==> config.mk <==
export PLATFORM = ihp-sg13g2
export DESIGN_NAME = ctrl_pipe
export DESIGN_NICKNAME = d
export VERILOG_FILES = /design/src/rtl/mips_ctrl_pkg.sv /design/src/rtl/ctrl_fwd_unit.sv /design/src/rtl/ctrl_pipe.sv
export SDC_FILE = /design/constraint.sdc
export NUM_CORES = 1
export LEC_CHECK = 0
export BUFFER_PORTS_ARGS = -buffer_cell sg13g2_buf_2
export CELL_PAD_IN_SITES_DETAIL_PLACEMENT = 1
export CELL_PAD_IN_SITES_GLOBAL_PLACEMENT = 2
export CORE_UTILIZATION = 35
export DETAILED_ROUTE_END_ITERATION = 7
export GPL_ROUTABILITY_DRIVEN = 0
export HOLD_SLACK_MARGIN = 0.05
export PLACE_DENSITY = 0.88
export SYNTH_ARGS = -nofsm -noshare
export SYNTH_HDL_FRONTEND = slang
export SYNTH_SLANG_ARGS = --single-unit
==> constraint.sdc <==
create_clock -name clk -period 1.08 [get_ports clk]
set_input_delay 0.216 -clock clk [delete_from_list [all_inputs] [get_ports clk]]
set_output_delay 0.216 -clock clk [all_outputs]
set_load 0.03 [all_outputs]
==> src/rtl/mips_ctrl_pkg.sv <==
// Shared control-word layout, ALU op codes and forwarding-select encodings
// for the 5-stage pipeline control path.
package mips_ctrl_pkg;

  localparam int unsigned CTRL_W = 9;
  localparam int unsigned REG_AW = 5;

  localparam int unsigned CTRL_MEMTOREG = 8;
  localparam int unsigned CTRL_REGWRITE = 7;
  localparam int unsigned CTRL_MEMWRITE = 6;
  localparam int unsigned CTRL_MEMREAD  = 5;
  localparam int unsigned CTRL_BRANCH   = 4;
  localparam int unsigned CTRL_ALUSRC   = 3;
  localparam int unsigned CTRL_ALUOP_HI = 2;
  localparam int unsigned CTRL_ALUOP_LO = 1;
  localparam int unsigned CTRL_REGDST   = 0;

  localparam logic [1:0] ALUOP_ADD   = 2'd0;
  localparam logic [1:0] ALUOP_SUB   = 2'd1;
  localparam logic [1:0] ALUOP_FUNCT = 2'd2;
  localparam logic [1:0] ALUOP_LUI   = 2'd3;

  localparam logic [1:0] FWD_RF  = 2'b00;
  localparam logic [1:0] FWD_MEM = 2'b10;
  localparam logic [1:0] FWD_WB  = 2'b01;

  // Full decoded word, field order matches the decoder's bit layout
  typedef struct packed {
    logic       memtoreg;
    logic       regwrite;
    logic       memwrite;
    logic       memread;
    logic       branch;
    logic       alusrc;
    logic [1:0] aluop;
    logic       regdst;
  } ctrl_t;

  typedef struct packed {
    logic memtoreg;
    logic regwrite;
    logic memwrite;
    logic memread;
    logic branch;
  } mem_ctrl_t;

  typedef struct packed {
    logic memtoreg;
    logic regwrite;
  } wb_ctrl_t;

  // EX/MEM result beats MEM/WB; register 0 never forwards
  function automatic logic [1:0] fwd_sel(
    input logic              mem_regwrite,
    input logic [REG_AW-1:0] mem_wreg,
    input logic              wb_regwrite,
    input logic [REG_AW-1:0] wb_wreg,
    input logic [REG_AW-1:0] src
  );
    logic [1:0] sel;
    sel = FWD_RF;
    if (mem_regwrite && (mem_wreg != '0) && (mem_wreg == src)) begin
      sel = FWD_MEM;
    end else if (wb_regwrite && (wb_wreg != '0) && (wb_wreg == src)) begin
      sel = FWD_WB;
    end
    return sel;
  endfunction

endpackage

==> src/rtl/ctrl_fwd_unit.sv <==
// EX-stage forwarding compare: picks the ALU A/B operand source from the
// destination registers of the two older in-flight instructions.
module ctrl_fwd_unit
  import mips_ctrl_pkg::*;
(
  input  logic              mem_regwrite,
  input  logic [REG_AW-1:0] mem_wreg,
  input  logic              wb_regwrite,
  input  logic [REG_AW-1:0] wb_wreg,
  input  logic [REG_AW-1:0] ex_rs,
  input  logic [REG_AW-1:0] ex_rt,
  output logic [1:0]        fwd_a,
  output logic [1:0]        fwd_b
);

  always_comb begin
    fwd_a = fwd_sel(mem_regwrite, mem_wreg, wb_regwrite, wb_wreg, ex_rs);
    fwd_b = fwd_sel(mem_regwrite, mem_wreg, wb_regwrite, wb_wreg, ex_rt);
  end

endmodule

==> src/rtl/ctrl_pipe.sv <==
// Pipeline control path: carries the decoded control word from ID to WB and
// owns load-use stall, branch flush and forwarding selects.
module ctrl_pipe
  import mips_ctrl_pkg::*;
(
  input  logic              clk,
  input  logic              reset,
  input  logic [CTRL_W-1:0] id_ctrl,
  input  logic [REG_AW-1:0] id_rs,
  input  logic [REG_AW-1:0] id_rt,
  input  logic [REG_AW-1:0] id_rd,
  input  logic              mem_zero,
  output logic              ex_alusrc,
  output logic [1:0]        ex_aluop,
  output logic [REG_AW-1:0] ex_wreg,
  output logic [1:0]        fwd_a,
  output logic [1:0]        fwd_b,
  output logic              mem_memread,
  output logic              mem_memwrite,
  output logic [REG_AW-1:0] mem_wreg,
  output logic              pc_src,
  output logic              wb_memtoreg,
  output logic              wb_regwrite,
  output logic [REG_AW-1:0] wb_wreg,
  output logic              stall,
  output logic              flush_ifid
);

  ctrl_t             r_ex_ctrl;
  logic [REG_AW-1:0] r_ex_rs;
  logic [REG_AW-1:0] r_ex_rt;
  logic [REG_AW-1:0] r_ex_wreg;
  mem_ctrl_t         r_mem_ctrl;
  logic [REG_AW-1:0] r_mem_wreg;
  wb_ctrl_t          r_wb_ctrl;
  logic [REG_AW-1:0] r_wb_wreg;

  ctrl_t             w_id_ctrl;
  logic [REG_AW-1:0] w_id_wreg;
  logic              w_pc_src;
  logic              w_stall;
  logic              w_kill_ex;
  logic              w_unused_regdst;

  assign w_id_ctrl = ctrl_t'(id_ctrl);
  assign w_id_wreg = w_id_ctrl.regdst ? id_rd : id_rt;

  // Taken branch resolves in MEM; it outranks a pending load-use stall
  assign w_pc_src  = r_mem_ctrl.branch & mem_zero;
  assign w_stall   = r_ex_ctrl.memread & (r_ex_rt != '0)
                   & ((r_ex_rt == id_rs) | (r_ex_rt == id_rt)) & ~w_pc_src;
  assign w_kill_ex = w_stall | w_pc_src;

  // regdst is consumed in ID when the destination is selected
  assign w_unused_regdst = r_ex_ctrl.regdst;

  always_ff @(posedge clk) begin
    if (reset) begin
      r_ex_ctrl  <= '0;
      r_ex_rs    <= '0;
      r_ex_rt    <= '0;
      r_ex_wreg  <= '0;
      r_mem_ctrl <= '0;
      r_mem_wreg <= '0;
      r_wb_ctrl  <= '0;
      r_wb_wreg  <= '0;
    end else begin
      // Bubble or squash: the whole ID/EX entry is cleared
      if (w_kill_ex) begin
        r_ex_ctrl <= '0;
        r_ex_rs   <= '0;
        r_ex_rt   <= '0;
        r_ex_wreg <= '0;
      end else begin
        r_ex_ctrl <= w_id_ctrl;
        r_ex_rs   <= id_rs;
        r_ex_rt   <= id_rt;
        r_ex_wreg <= w_id_wreg;
      end

      if (w_pc_src) begin
        r_mem_ctrl <= '0;
      end else begin
        r_mem_ctrl.memtoreg <= r_ex_ctrl.memtoreg;
        r_mem_ctrl.regwrite <= r_ex_ctrl.regwrite;
        r_mem_ctrl.memwrite <= r_ex_ctrl.memwrite;
        r_mem_ctrl.memread  <= r_ex_ctrl.memread;
        r_mem_ctrl.branch   <= r_ex_ctrl.branch;
      end
      r_mem_wreg <= r_ex_wreg;

      r_wb_ctrl.memtoreg <= r_mem_ctrl.memtoreg;
      r_wb_ctrl.regwrite <= r_mem_ctrl.regwrite;
      r_wb_wreg          <= r_mem_wreg;
    end
  end

  ctrl_fwd_unit u_fwd (
    .mem_regwrite (r_mem_ctrl.regwrite),
    .mem_wreg     (r_mem_wreg),
    .wb_regwrite  (r_wb_ctrl.regwrite),
    .wb_wreg      (r_wb_wreg),
    .ex_rs        (r_ex_rs),
    .ex_rt        (r_ex_rt),
    .fwd_a        (fwd_a),
    .fwd_b        (fwd_b)
  );

  assign ex_alusrc    = r_ex_ctrl.alusrc;
  assign ex_aluop     = r_ex_ctrl.aluop;
  assign ex_wreg      = r_ex_wreg;
  assign mem_memread  = r_mem_ctrl.memread;
  assign mem_memwrite = r_mem_ctrl.memwrite;
  assign mem_wreg     = r_mem_wreg;
  assign pc_src       = w_pc_src;
  assign wb_memtoreg  = r_wb_ctrl.memtoreg;
  assign wb_regwrite  = r_wb_ctrl.regwrite;
  assign wb_wreg      = r_wb_wreg;
  assign stall        = w_stall;
  assign flush_ifid   = w_pc_src;

endmodule

* Word-level counts from Yosys, hierarchy flattened
Index checks and enable logic that the tools add are counted.
** Storage, ports and cells
- Bits in registers :: 40
** Operators by class
- Equal/unequal tests :: 6
- Reduce and logical (&&, ||, !) cells :: 11
- Muxes and demuxes :: 5
- Bitwise operators :: 7
** Operators with widths (number)
- $eq A5 B5 Y1 :: 6
- $reduce_bool A5 Y1 :: 3
- $logic_and A1 B1 Y1 :: 6
- $mux W5 :: 1
- $and A1 B1 Y1 :: 4
- $mux W2 :: 2
- $reduce_or A2 Y1 :: 2
- $mux W1 :: 2
- $or A1 B1 Y1 :: 2
- $not A1 Y1 :: 1

* Logic depth before layout (Yosys ltp)
Gate-level depths: netlist of run 1.
- Word-level depth :: 6
- Mapped depth :: 7
- Mapped depth without buffers :: 5

* Modules after synthesis
Synthesis of run 1 repeated with hierarchy kept, for this count alone.
** Second synthesis, totals
- Cells, all modules :: 172
- Area total of the unflattened synthesis :: 3323.9 um^2
** Modules (own cells, without submodules)
- ctrl_pipe :: area each 2892.1 um^2, cells each 138, instances 1
- ctrl_fwd_unit :: area each 431.8 um^2, cells each 34, instances 1

* Worst setup path before layout of run 1
Ideal clock, no wire load.
- Path kind :: register -> output
- Start :: reg r_mem_wreg[0], in the netlist mem_wreg[0]
- End :: out fwd_a[0]
- Arrival :: 1.339 ns
- Setup slack :: -0.475 ns
- Stages on the path, launching flop included :: 5
- Required time :: 0.864 ns
- Path through :: dfrbpq_1 > or4_1 > o21ai_1 > nor4_1 > nor4_1
** Between the ends
- Word-level cells in the longest chain between the ends :: 4
- Elaborated cells on any way between the ends :: 5
- Classes of those cells :: eq/ne: 1; mux: 1; reduce/logical: 3
** Ends and longest elaborated chain
- start: declaration :: RTL line ctrl_pipe.sv:34 : logic [REG_AW-1:0] r_mem_wreg;
- start signal: assignment :: RTL line ctrl_pipe.sv:90 : r_mem_wreg <= r_ex_wreg;
- $reduce_bool A5 Y1 :: RTL line mips_ctrl_pkg.sv:62 : if (mem_regwrite && (mem_wreg != '0) && (mem_wreg == src)) begin
- $logic_and A1 B1 Y1 :: RTL line mips_ctrl_pkg.sv:62
- $logic_and A1 B1 Y1 * :: RTL line mips_ctrl_pkg.sv:62
- $mux W2 * :: RTL line mips_ctrl_pkg.sv:62
- end: declaration :: RTL line ctrl_pipe.sv:16 : output logic [1:0] fwd_a,
Every way passes the cells marked *; elsewhere a longest branch is shown, timed or not.

* Final worst setup path of run 1
- Start :: reg r_mem_wreg[2], in the netlist mem_wreg[2]
- End :: out fwd_a[0]
The elaborated chain is that of the path after synthesis.

==> impl.org, run 1 <==
** Floorplan
- In this run the horizontal extent of the chip is 133 um.
- Ports :: 56
- During tapcell insertion the tool placed 0 well taps.
- Total number of placement rows :: 25
- Core region area :: 9210 um^2
- For this configuration, the core starts out at a cell density of 0.366.
- Height of the chip :: 133 um
- Area enclosed by the die boundary :: 17700 um^2

** Critical path
- Among all stages on the critical path, the largest delay is contributed by dfrbpq_2.
- Launching element type of the critical path :: register
- Worst-path fanout max :: 3
- By startpoint and endpoint, the worst setup path is classified as register to output port.
- Capturing element type of the critical path :: output port
- Max stage delay on crit path :: 0.20 ns
- Worst reg2reg path depth :: 8
- The worst register-to-register path begins at r_ex_rt[4]$_SDFF_PP0_.
- CP Data Arrival Time :: 1.14 ns
- The signal on the critical path passes through or4_1, o21ai_1, buf_2, nor4_2, nor4_2, buf_2.
- Slack of the worst reg-to-reg path :: -0.11 ns
- Worst EP required :: 0.86 ns
- The number of buffers and inverters on the critical path is 2.
- On the critical path the largest part of the delay comes from simple AND/OR/NAND/NOR gates.
- Crit Reg-Reg Endpoint :: r_ex_ctrl[6]$_SDFF_PP0_

** Status
- Failing checks :: negative setup slack
- The flow ran to the end, but the final reports show violations.

** STA
- The number of max-fanout violations in the final report came to 0.
- Clock skew :: roughly 0.0037 ns
- Slew Limit Fails :: 0
- Worst Hold Slack :: 0.143 ns
- Setup slack after layout :: -0.279 ns
- The number of hold-slack violations in the final timing report is 0.
- Fmax :: 736 MHz
- Normalized max-slew margin :: 0.933
- For the final routed database, the setup TNS stands at -2.95 ns.
- Setup repair after global routing could not meet its margin everywhere.
- Setup violations remaining at the end of the flow were counted as 23.
- Transition time at the pin with the least slew margin :: about 0.17 ns
- Share of the clock period used by the worst path after layout :: 1.26
- After layout, the minimum clock period comes to 1.36 ns.

** Detailed routing
- The detail route stage leaves a number of antenna-violating nets equal to 0.
- After detailed routing, the number of remaining DRC violations is 0.
- Violation count after the first detailed-route iteration :: 45
- Drt wl/cell :: approximately 21 um
- Via-per-instance ratio :: between 4 and 5
- Before antenna repair, the detailed router went through 3 iterations.
- Overall via count from detail_route :: 1282
- The final layout contains routed wiring with a total length of ~6300 um.

** Synthesis
- Number of synthesis warnings :: 1
- dfrbpq_1 takes more of the synthesized area than any other cell.
- Top cell type's share of synthesized area :: 0.581
- Counting every instance in the synthesized netlist gives 170.
- Leading post-synthesis cells by cell area :: dfrbpq_1 58%, xor2_1 10%, nor2_2 6.5%
- The average instance in the mapped netlist occupies 19.8 um^2.
- Combined area of all synthesized cells :: 3370 um^2
- The number of different library cells used by synthesis comes to 20.
- Part of the Yosys area used for sequential elements :: 0.581
- After synthesis the netlist holds a flip-flop and latch count of 40.

** Power
- In this run the power spent charging and discharging nets is 0.533 mW.
- Highest ir drop seen on vdd :: 6800 uV
- The internal portion of the total power is 2.62 mW.
- Switching Fraction :: 0.169
- Part of the power in combinational logic :: 0.108
- Ratio of total power to cell area :: 672 nW/um^2
- Of the total power, the clock network draws 0.220.
- Pleak :: 280 nW
- Sequential share of power :: 0.672

** Flow run
- The tool flagged a number of max-cap violations equal to 0.

** Clocking
- TritonCTS built the clock tree.
- Root Buffer :: buf_4
- Number of buffers added by the clock tree synthesis step :: 9
- The number of hold buffers added after CTS was 0.
- Clock-pin slew was measured on the worst setup and hold paths at 0.04 ns.
- At the later pin of the worst-skew pair, clock insertion delay measures 0.22 ns.
- H-tree levels :: 3
- The clock passes through at most 2 buffers.
- Counting every sink on the clock net gives 40.

** Place
- After legalization and detailed placement, the total HPWL measured between 5000 and 6000 um.
- # port buffers :: 55

** Global routing
- Global route total overflow :: 0
- Number of global-route vias before repair :: 1476
- The initial antenna violation count was 0.
- Global-route wire length before repair :: 9750 um
- Entering global routing, the biggest net connects 9 pins.
- For this run, the total global-route usage over all layers was measured as 0.0527.

** Finish
- The final layout contains 330 nets.
- Top library cells by usage in the layout, fill and taps aside :: 55 x buf_2, 40 x tiehi, 32 x buf_1
- Number of diodes added for antenna fixing :: 0
- Layout overhead on the synthesized area :: 39.4%
- Of the cells placed in the final design, the portion with a size suffix greater than 1 is 0.381.
- The library cell used most frequently in the layout, excluding fill and tap cells, is buf_2.

** Min path
- Hold crit path type :: input pin to register
- The path with the worst hold slack has its endpoint at r_ex_ctrl[7]$_SDFF_PP0_.
- The worst hold path begins at id_ctrl[7].
- Depth of the worst hold-timing path :: 3
-- synth_stat cells --
cell	n
nor2_2	20
and2_1	6
nor2b_1	12
buf_4	1
xor2_1	24
buf_1	5
nor3_2	2
nor2_1	11
xnor2_1	6
tiehi	1
or4_1	5
dfrbpq_1	40
a22oi_1	1
inv_1	18
nor3_1	1
buf_16	2
o21ai_1	4
a21oi_1	5
nand3_1	2
nor4_1	4
-- kinds of logic after synthesis --
logic type	after synthesis	synth area share
and+or+nand+nor	63	0.189
xor gates and xnor gates	30	0.129
DFF	40	0.581
other	1	0.00215
buffers and inverters	26	0.0710
AOI/OAI and AO/OA	10	0.0274
-- tightest hold or removal path, cell delays in order --
cell    delay [ns]
buf_2         0.06
inv_1         0.04
nor2_2        0.03
-- cell type report --
type | count | area [um^2]
Inverter | 18 | 98.0
Tie cell | 40 | 290
Fill cell | 634 | 4510
Timing Repair Buffer | 91 | 927
Clock buffer | 15 | 174
Multi-Input combinational cell | 103 | 1230
Sequential cell | 40 | 1980
-- per-layer routing --
layer,share of wire,routed length (um),global-route usage,vias to the layer above
Metal3,0.37,2320,0.0716,2
Metal2,0.63,3970,0.149,489
Metal5,0,0,0,-
Metal1,-,-,-,791
Metal4,0.0014,9,0,0
-- power by group through the flow --
stage | registers, mW | logic, mW | clock network [mW]
5_1_grt | 2.12 | 0.377 | 0.795
4_1_cts | 2.12 | 0.325 | 0.725
3_5_place_dp | 2.14 | 0.310 | 0
6_report | 2.12 | 0.342 | 0.695
3_3_place_gp | 2.14 | 0.305 | 0
2_1_floorplan | 2.17 | 0.177 | 0
-- flip-flops by register name (all words and copies together) (netlist names), 2 cells and up --
register	count
wb_wreg	5
r_ex_rs	5
ex_wreg	5
r_mem_ctrl	3
r_ex_ctrl	5
ex_aluop	2
r_ex_rt	5
mem_wreg	5
-- timing repair --
action                                  4_1_cts  5_1_grt
endpoints found under the setup margin       27       28
resized for setup                            13       11
setup buffers                                 8        1
pin swaps                                    16        5
-- metrics by stage --
stage	total power, mW	std cells	area [um^2]	worst slack (ns)	util
6_report	3.16	307	4700	-0.279	0.510
4_1_cts	3.17	307	4620	-0.281	0.502
5_1_grt	3.30	307	4700	-0.379	0.510
2_1_floorplan	2.34	209	3710	-0.111	-
3_5_place_dp	2.45	287	4330	-0.0552	0.471
3_3_place_gp	2.44	287	4330	-0.0350	0.471
-- worst max-delay path by stage --
stage,cells after the start,start,to,slack [ns]
6_report,6,mem_wreg[2]$_SDFF_PP0_,fwd_a[0],-0.28
5_1_grt,6,mem_wreg[2]$_SDFF_PP0_,fwd_a[0],-0.38
4_1_cts,6,mem_wreg[2]$_SDFF_PP0_,fwd_a[1],-0.28
3_5_place_dp,5,mem_wreg[2]$_SDFF_PP0_,fwd_a[0],-0.06
3_3_place_gp,5,mem_wreg[2]$_SDFF_PP0_,fwd_a[0],-0.04
2_1_floorplan,4,mem_wreg[0]$_SDFF_PP0_,fwd_a[0],-0.11
(Power assumes the default switching activity.)
==> run 2, diff against run 1 <==
RECOVER_POWER = 25   (was not set)
SETUP_SLACK_MARGIN = 0.5   (was not set)
==> impl.org, run 2 (synthesis gave the netlist of run 1 again) <==
** Status
- Result of the run: finished, violations left (unchanged).
- Failing checks :: negative setup slack (unchanged)

** Finish
- The most common cell after layout, fill and taps aside is tiehi (was buf_2).
- FILL cells :: 585 (was 634)
- Top library cells by usage in the layout, fill and taps aside :: 40 x tiehi, 38 x buf_1, 31 x buf_2 (was 55 x buf_2, 40 x tiehi, 32 x buf_1)
- The count of inserted antenna diode cells is 0 (unchanged).
- The post-layout instance area came to 5400 um^2 (was 4700 um^2).
- The utilization after layout is 0.586 (was 0.510).
- Proportion of layout cells with a drive suffix above 1 :: 0.422 (was 0.381)
- The final cell count without fillers came to 320 (was 307).
- The net total in the final layout is 342 (was 330).
- Layout overhead on the synthesized area :: 60.1% (was 39.4%)

** Global routing
- Aggregate global-route resource usage :: 0.0591 (was 0.0527)
- The pin count of the biggest net entering global routing was 9 (unchanged).
- Global-route wire length before repair :: 11000 um (was 9750 um)
- Antenna violations before repair :: 0 (unchanged)
- Number of global-route vias before repair :: 1524 (was 1476)
- Global route total overflow :: 0 (unchanged)

** Critical path
- Capturing element type of the critical path :: output port (unchanged)
- Worst reg2reg path depth :: 7 (was 8)
- Crit path from :: mem_wreg[0]$_SDFF_PP0_ (was mem_wreg[2]$_SDFF_PP0_)
- The slack of the worst reg-to-reg path came to -0.09 ns (was -0.11 ns).
- The element type at the critical path start is a register (unchanged).
- Worst-path fanout max :: 3 (unchanged)
- The data required time at the worst endpoint came to 0.86 ns (about the same).
- CP Data Arrival Time :: 1.24 ns (was 1.14 ns)
- The classification of the worst setup path is register to output port (unchanged).
- The reg-to-reg startpoint was r_ex_rt[1]$_SDFF_PP0_ (was r_ex_rt[4]$_SDFF_PP0_).

** STA
- The smallest setup slack after layout is -0.374 ns (was -0.279 ns).
- The number of slew-limit violations in the final report was 0 (unchanged).
- The number of hold-slack violations in the final timing report is 0 (unchanged).
- Unrepaired setup endpoints after global routing :: yes (unchanged)
- Fmax :: 688 MHz (was 736 MHz)
- The clock period minus worst slack came to 1.45 ns (was 1.36 ns).
- Worst Hold Slack :: 0.146 ns (was 0.143 ns)
- The worst setup skew after layout was 0.00804 ns (was 0.00370 ns).
- The number of max-fanout violations in the final report is 0 (unchanged).
- Transition time at the pin with the least slew margin :: 0.201 ns (was 0.168 ns)
- Setup violations, final :: 28 (was 23)
- The normalized max-slew margin came to 0.920 (was 0.933).
- The part of the cycle the worst path needs is 1.35 (was 1.26).

** Clocking
- The clock root buffer was buf_4 (unchanged).
- Clock insertion delay at the later pin of the skew report :: 0.23 ns (was 0.22 ns)
- The clock tree from TritonCTS is done (unchanged).
- H-tree levels :: 3 (unchanged)
- Quantity of hold-fixing buffers added after cts :: 0 (unchanged)
- The number of buffers created by CTS is 9 (unchanged).
- Maximum buffer depth of the clock tree :: 2 (unchanged)
- # clock sinks :: 40 (unchanged)
- CTS clock-pin slew for the worst setup and hold paths :: 0.04 ns (about the same)

** Floorplan
- The effective utilization at floorplan is 0.366 (unchanged).
- The x dimension of the die came to 133 um (unchanged).
- The number of placement rows is 25 (unchanged).
- Height of the chip :: 133 um (unchanged)
- The full die area is 17700 um^2 (unchanged).
- Tap Cells :: 0 (unchanged)
- Ports :: 56 (unchanged)
- Core region area :: 9210 um^2 (unchanged)

** Power
- Pleak :: 258 nW (was 280 nW)
- Ratio of total power to cell area :: 610 nW/um^2 (was 672 nW/um^2)
- Highest ir drop seen on vdd :: 4050 uV (was 6800 uV)

** Place
- The setup slack at placement was -0.0593 ns (was -0.0552 ns).
- The number of buffer cells added on primary ports was 55 (unchanged).
- The placement-stage cell area came to 4330 um^2 (unchanged).
- Post-Place Cells :: 287 (unchanged)
- The post-DP HPWL was 5450 um (was 5070 um).

** Detailed routing
- Overall via count from detail_route :: 1459 (was 1282)
- The post-route Metal2 wirelength came to 5020 um (was 3970 um).
- Drc violations :: 0 (unchanged)
- The routed via count divided by cell count came to 4.56 (was 4.18).
- The wire length on Metal3 is 2610 um (was 2320 um).
- The routed length on Metal4 came to 103 um (was 9 um).
- The number of detailed-routing iterations run before antenna repair is 4 (was 3).
- Final wirelength :: 7720 um (was 6300 um)
- Violation count after the first detailed-route iteration :: 120 (was 45)
- The top layer used by detailed routing is Metal4 (unchanged).
- ANT nets after route :: 0 (unchanged)
- The routed length per placed instance came to 24.1 um (was 20.5 um).

** Flow run
- Max-Cap Viols :: 0 (unchanged)

** Min path
- The startpoint of the tightest hold check path is id_ctrl[2] (was id_ctrl[7]).
- Depth of the worst hold-timing path :: 3 (unchanged)
- The path type of the worst min-delay path was input pin to register (unchanged).
-- run 2: layout make-up --
| cell class | instances | area [um^2] | area share |
|---|---|---|---|
| multi-input cells | 103 | 1240 | 0.230 |
| tie cells | 40 | 290 | 0.0538 |
| inverters | 18 | 98.0 | 0.0182 |
| flip-flops and latches | 40 | 2000 | 0.370 |
| clock buffers | 16 | 181 | 0.0336 |
| repair buffers | 103 | 1590 | 0.295 |
-- run 2: critical path, stage by stage (launching register included) --
cell and delay, ns:
dfrbpq_2 0.20, or4_1 0.21, o21ai_1 0.12, buf_1 0.10
nor4_2 0.06, nor4_2 0.17, buf_2 0.16
-- run 2: through the flow --
| step | TNS [ns] | total power, mW |
|---|---|---|
| 2_1_floorplan | -0.222 | 2.35 |
| 5_1_grt | -4.78 | 3.43 |
| 6_report | -3.36 | 3.30 |
| 3_3_place_gp | -0.272 | 2.45 |
| 3_5_place_dp | -0.653 | 2.45 |
| 4_1_cts | -2.65 | 3.28 |
-- run 2: power breakdown --
part           total (mW)  internal, mW  switching [mW]
Combinational       0.438         0.242           0.195
Sequential           2.14          2.09          0.0428
Clock               0.722         0.378           0.344
Total                3.30          2.71           0.582
-- run 2: what timing repair did --
action | CTS | global route
pin swaps | 9 | 7
endpoints found under the setup margin | 58 | 57
gates resized for setup | 79 | 21
setup buffers | 7 | 10
-- run 2: path summary, 6_finish.rpt --
path,to
max,fwd_a[0]
min,ex_aluop[1]$_SDFF_PP0_
max reg2reg,r_ex_rt[4]$_SDFF_PP0_
min reg2reg,wb_memtoreg$_SDFF_PP0_
-- run 2: metal layers --
metal	vias up	track usage
Metal1	817	-
Metal2	618	0.180
Metal3	24	0.0704
Metal4	0	0
Metal5	-	0
==> run 3, diff against run 2 <==
ABC_AREA = 1   (was not set)
==> impl.org, run 3 <==
** Power
- Highest ir drop seen on vdd :: 18300 uV (was 4050 uV)
- Post-layout total power :: 3.32 mW (was 3.30 mW)
- Part of the power in combinational logic :: 0.138 (was 0.133)
- The fraction of power spent switching nets came to 0.172 (was 0.177).
- Ratio of total power to cell area :: 627 nW/um^2 (was 610 nW/um^2)
- Sequential share of power :: 0.646 (was 0.648)
- Switching power :: 0.571 mW (was 0.582 mW)
- Pleak :: 269 nW (was 258 nW)
- Clock group share of total power :: 0.217 (was 0.219)
- The design internal power is 2.75 mW (was 2.71 mW).

** Clocking
- The clock transition at the register clock pins on the worst setup and hold paths after CTS is 0.04 ns (about the same).
- Root Buffer :: buf_4 (unchanged)
- Number of buffers added by the clock tree synthesis step :: 9 (unchanged)
- Clock insertion delay at the later pin of the skew report :: 0.23 ns (about the same)
- The number of buffers between clock root and the deepest sink was 2 (unchanged).
- CTS tree :: done (unchanged)
- # clock sinks :: 40 (unchanged)
- The H-tree level count came to 3 (unchanged).
- The cts-stage hold buffer count came to 0 (unchanged).

** Min path
- The path type of the worst min-delay path was input pin to register (unchanged).

** Floorplan
- Horizontal die dimension :: 133 um (about the same)
- Tap Cells :: 0 (unchanged)
- The full die area came to 17600 um^2 (was 17700 um^2).
- Height of the chip :: 133 um (about the same)
- Core region area :: 9210 um^2 (unchanged)
- Total number of placement rows :: 25 (unchanged)
- Ports :: 56 (unchanged)
- Initial standard-cell utilization of the core :: 0.363 (was 0.366)

** Critical path
- The maximum single-stage delay on the critical path is 0.22 ns (was 0.21 ns).
- CP Data Arrival Time :: 1.09 ns (was 1.24 ns)
- Total buffers and inverters traversed by the critical path :: 2 (unchanged)
- Start-to-end type of the worst setup path :: register to output port (unchanged)
- The worst-path cell with the longest stage delay is dfrbpq_2 (was or4_1).
- The kind of end point of the critical path is an output port (unchanged).
- Worst-path fanout max :: 5 (was 3)
- Worst EP required :: 0.86 ns (about the same)
- The element type at the critical path start is a register (unchanged).
- The family with the most delay on the worst path is simple AND/OR/NAND/NOR gates (unchanged).
- Critical path cell sequence: buf_1, xor2_1, nor3_2, nand4_1, nor2_2, buf_8 (was or4_1, o21ai_1, buf_1, nor4_2, nor4_2, buf_2).

** STA
- Setup violations, final :: 28 (unchanged)
- Unrepaired setup endpoints after global routing :: yes (unchanged)
- Transition time at the pin with the least slew margin :: 0.181 ns (was 0.201 ns)
- Slew Limit Fails :: 0 (unchanged)
- The number of max-fanout violations in the final report came to 0 (unchanged).
- The final total negative setup slack is -1.46 ns (was -3.36 ns).
- The worst setup skew after layout is 0.00233 ns (was 0.00804 ns).
- The final worst hold slack came to 0.144 ns (was 0.146 ns).
- Setup slack after layout :: -0.231 ns (was -0.374 ns)
- The part of the cycle the worst path needs came to 1.21 (was 1.35).
- Fmax :: 763 MHz (was 688 MHz)
- Normalized max-slew margin :: 0.928 (was 0.920)
- The clock period minus worst slack came to 1.31 ns (was 1.45 ns).
- The number of hold-slack violations in the final timing report is 0 (unchanged).

** Finish
- Number of diodes added for antenna fixing :: 0 (unchanged)
- The utilization after layout was 0.575 (was 0.586).
- Layout overhead on the synthesized area :: 58.3% (was 60.1%)
- The net total in the final layout came to 323 (was 342).
- Top library cells by usage in the layout, fill and taps aside: 40 x tiehi, 33 x buf_8, 29 x buf_2 (was 40 x tiehi, 38 x buf_1, 31 x buf_2).
- Post-route insts no fill :: 301 (was 320)
- The post-layout instance area was 5290 um^2 (was 5400 um^2).
- Commonest non-fill, non-tap cell in the layout :: tiehi (unchanged)
- The number of filler cells placed in the layout came to 567 (was 585).
- The ratio of cells with drive above 1 in the final layout came to 0.492 (was 0.422).

** Global routing
- The number of global-route vias before repair was 1508 (was 1524).
- The total global routing overflow was 0 (unchanged).
- Global-route wire length before repair :: 10600 um (was 11000 um)
- Maximum number of pins on one net before global-route repair :: 9 (unchanged)
- Antenna violations before repair :: 0 (unchanged)
- The aggregate global-route resource usage was 0.0571 (was 0.0591).

** Synthesis
- The register bit count reported by yosys is 40 (unchanged).
- The post-synthesis average cell area was 20.4 um^2 (was 19.8 um^2).
- The most common cell in the netlist was dfrbpq_1 (unchanged).
- The total standard cell area after synthesis is 3340 um^2 (was 3370 um^2).
- Leading post-synthesis cells by cell area: dfrbpq_1 59%, xnor2_1 7.8%, nor2b_2 7.6% (was dfrbpq_1 58%, xor2_1 10%, nor2_2 6.5%).
- The number of cells produced by synthesis is 164 (was 170).
- The distinct cell type count of the synthesized netlist came to 20 (unchanged).
- Cell type with the largest total area after synthesis :: dfrbpq_1 (unchanged)
- Number of synthesis warnings :: 1 (unchanged)
- Part of the Yosys area used for sequential elements :: 0.586 (was 0.581)
- Most used standard cells in the synthesized netlist :: 40 x dfrbpq_1, 20 x nor2b_2, 18 x xnor2_1 (was 40 x dfrbpq_1, 24 x xor2_1, 20 x nor2_2)
- The area fraction of the dominant cell type after synthesis was 0.586 (was 0.581).
- The flip-flop cell with the highest count after synthesis is dfrbpq_1 (unchanged).

** Detailed routing
- The number of detailed-routing iterations run before antenna repair came to 4 (unchanged).
- Violation count after the first detailed-route iteration :: 72 (was 120)
- Drc violations :: 0 (unchanged)
- The routed via count divided by cell count was 4.52 (was 4.56).
- The routed wire length is 7010 um (was 7720 um).
- Overall via count from detail_route :: 1360 (was 1459)
- ANT nets after route :: 0 (unchanged)
- Drt wl/cell :: 23.3 um (was 24.1 um)

** Status
- Failing checks: negative setup slack (unchanged).
- Result of the run :: finished, violations left (unchanged)

** Place
- The number of buffer cells added on primary ports is 55 (unchanged).
- Post-Place Cells :: 261 (was 287)
- The placement-stage cell area was 4230 um^2 (was 4330 um^2).
- Pre-CTS WS :: -0.0216 ns (was -0.0593 ns)
- The post-DP HPWL is 5120 um (was 5450 um).

** Flow run
- The max capacitance violation total was 0 (unchanged).
## run 3: cell count changes after synthesis, moves of 5 or more
cell	previous run	this run
xnor2_1	6	18
and2_1	6	0
or4_1	5	0
xor2_1	24	12
nor2b_2	0	20
mux2_1	0	5
inv_1	18	9
nor2_2	20	2
nand2_2	0	6
## run 3: cells by family (layout without fill, tap and decap cells)
logic type / after synthesis / in the layout / synth area share
xor+xnor: 30 / 30 / 0.130
buf+inv: 15 / 113 / 0.0374
flops: 40 / 40 / 0.586
other cells: 1 / 40 / 0.00217
compound gates: 3 / 3 / 0.00814
mux: 5 / 5 / 0.0271
simple gates: 70 / 70 / 0.209
## run 3: cell type report
type	count	area, um^2	share of cell area
Clock buffer	16	181	0.0343
Inverter	9	59.9	0.0113
Multi-Input combinational cell	108	1320	0.249
Sequential cell	40	2010	0.379
Tie cell	40	290	0.0549
Timing Repair Buffer	88	1440	0.271
## run 3: metal layers
metal	up-vias	routed length, um	track usage
Metal4	2	92	0
Metal3	10	2540	0.0773
Metal1	772	-	-
Metal2	576	4370	0.162
Metal5	-	12	0
## run 3: power by group through the flow
| stage | Clock (mW) | Combinational [mW] | Sequential, mW |
|---|---|---|---|
| after floorplan | 0 | 0.192 | 2.17 |
| after detailed placement | 0 | 0.325 | 2.15 |
| after global routing | 0.819 | 0.493 | 2.15 |
| after global placement | 0 | 0.319 | 2.15 |
| final | 0.719 | 0.457 | 2.14 |
| after CTS | 0.749 | 0.425 | 2.14 |
## run 3: repair_timing
item                       in CTS  in global routing
setup endpoints to repair      57                 57
setup buffers                  16                  8
gates resized for setup        81                 20
pin swaps                      13                 12
## run 3: path summary, 6_finish.rpt
check | start | endpoint | slack (ns) | depth (start not counted)
worst max register to register | r_ex_rt[2]$_SDFF_PP0_ | r_ex_rs[0]$_SDFF_PP0_ | -0.03 | 9
worst max-delay path | r_ex_rt[0]$_SDFF_PP0_ | fwd_b[0] | -0.23 | 6
worst min register to register | r_ex_ctrl[6]$_SDFF_PP0_ | mem_memwrite$_SDFF_PP0_ | 0.26 | 1
worst min-delay path | id_ctrl[1] | ex_aluop[0]$_SDFF_PP0_ | 0.14 | 2
## run 3: worst register-to-register path: cells and delay by family, from the launching register on
kind                   cells  stage delay (ns)
AO/OA/AOI/OAI              1             0.07
buffers and inverters      4             0.38
flip-flops                 1             0.22
AND/OR/NAND/NOR            4             0.33
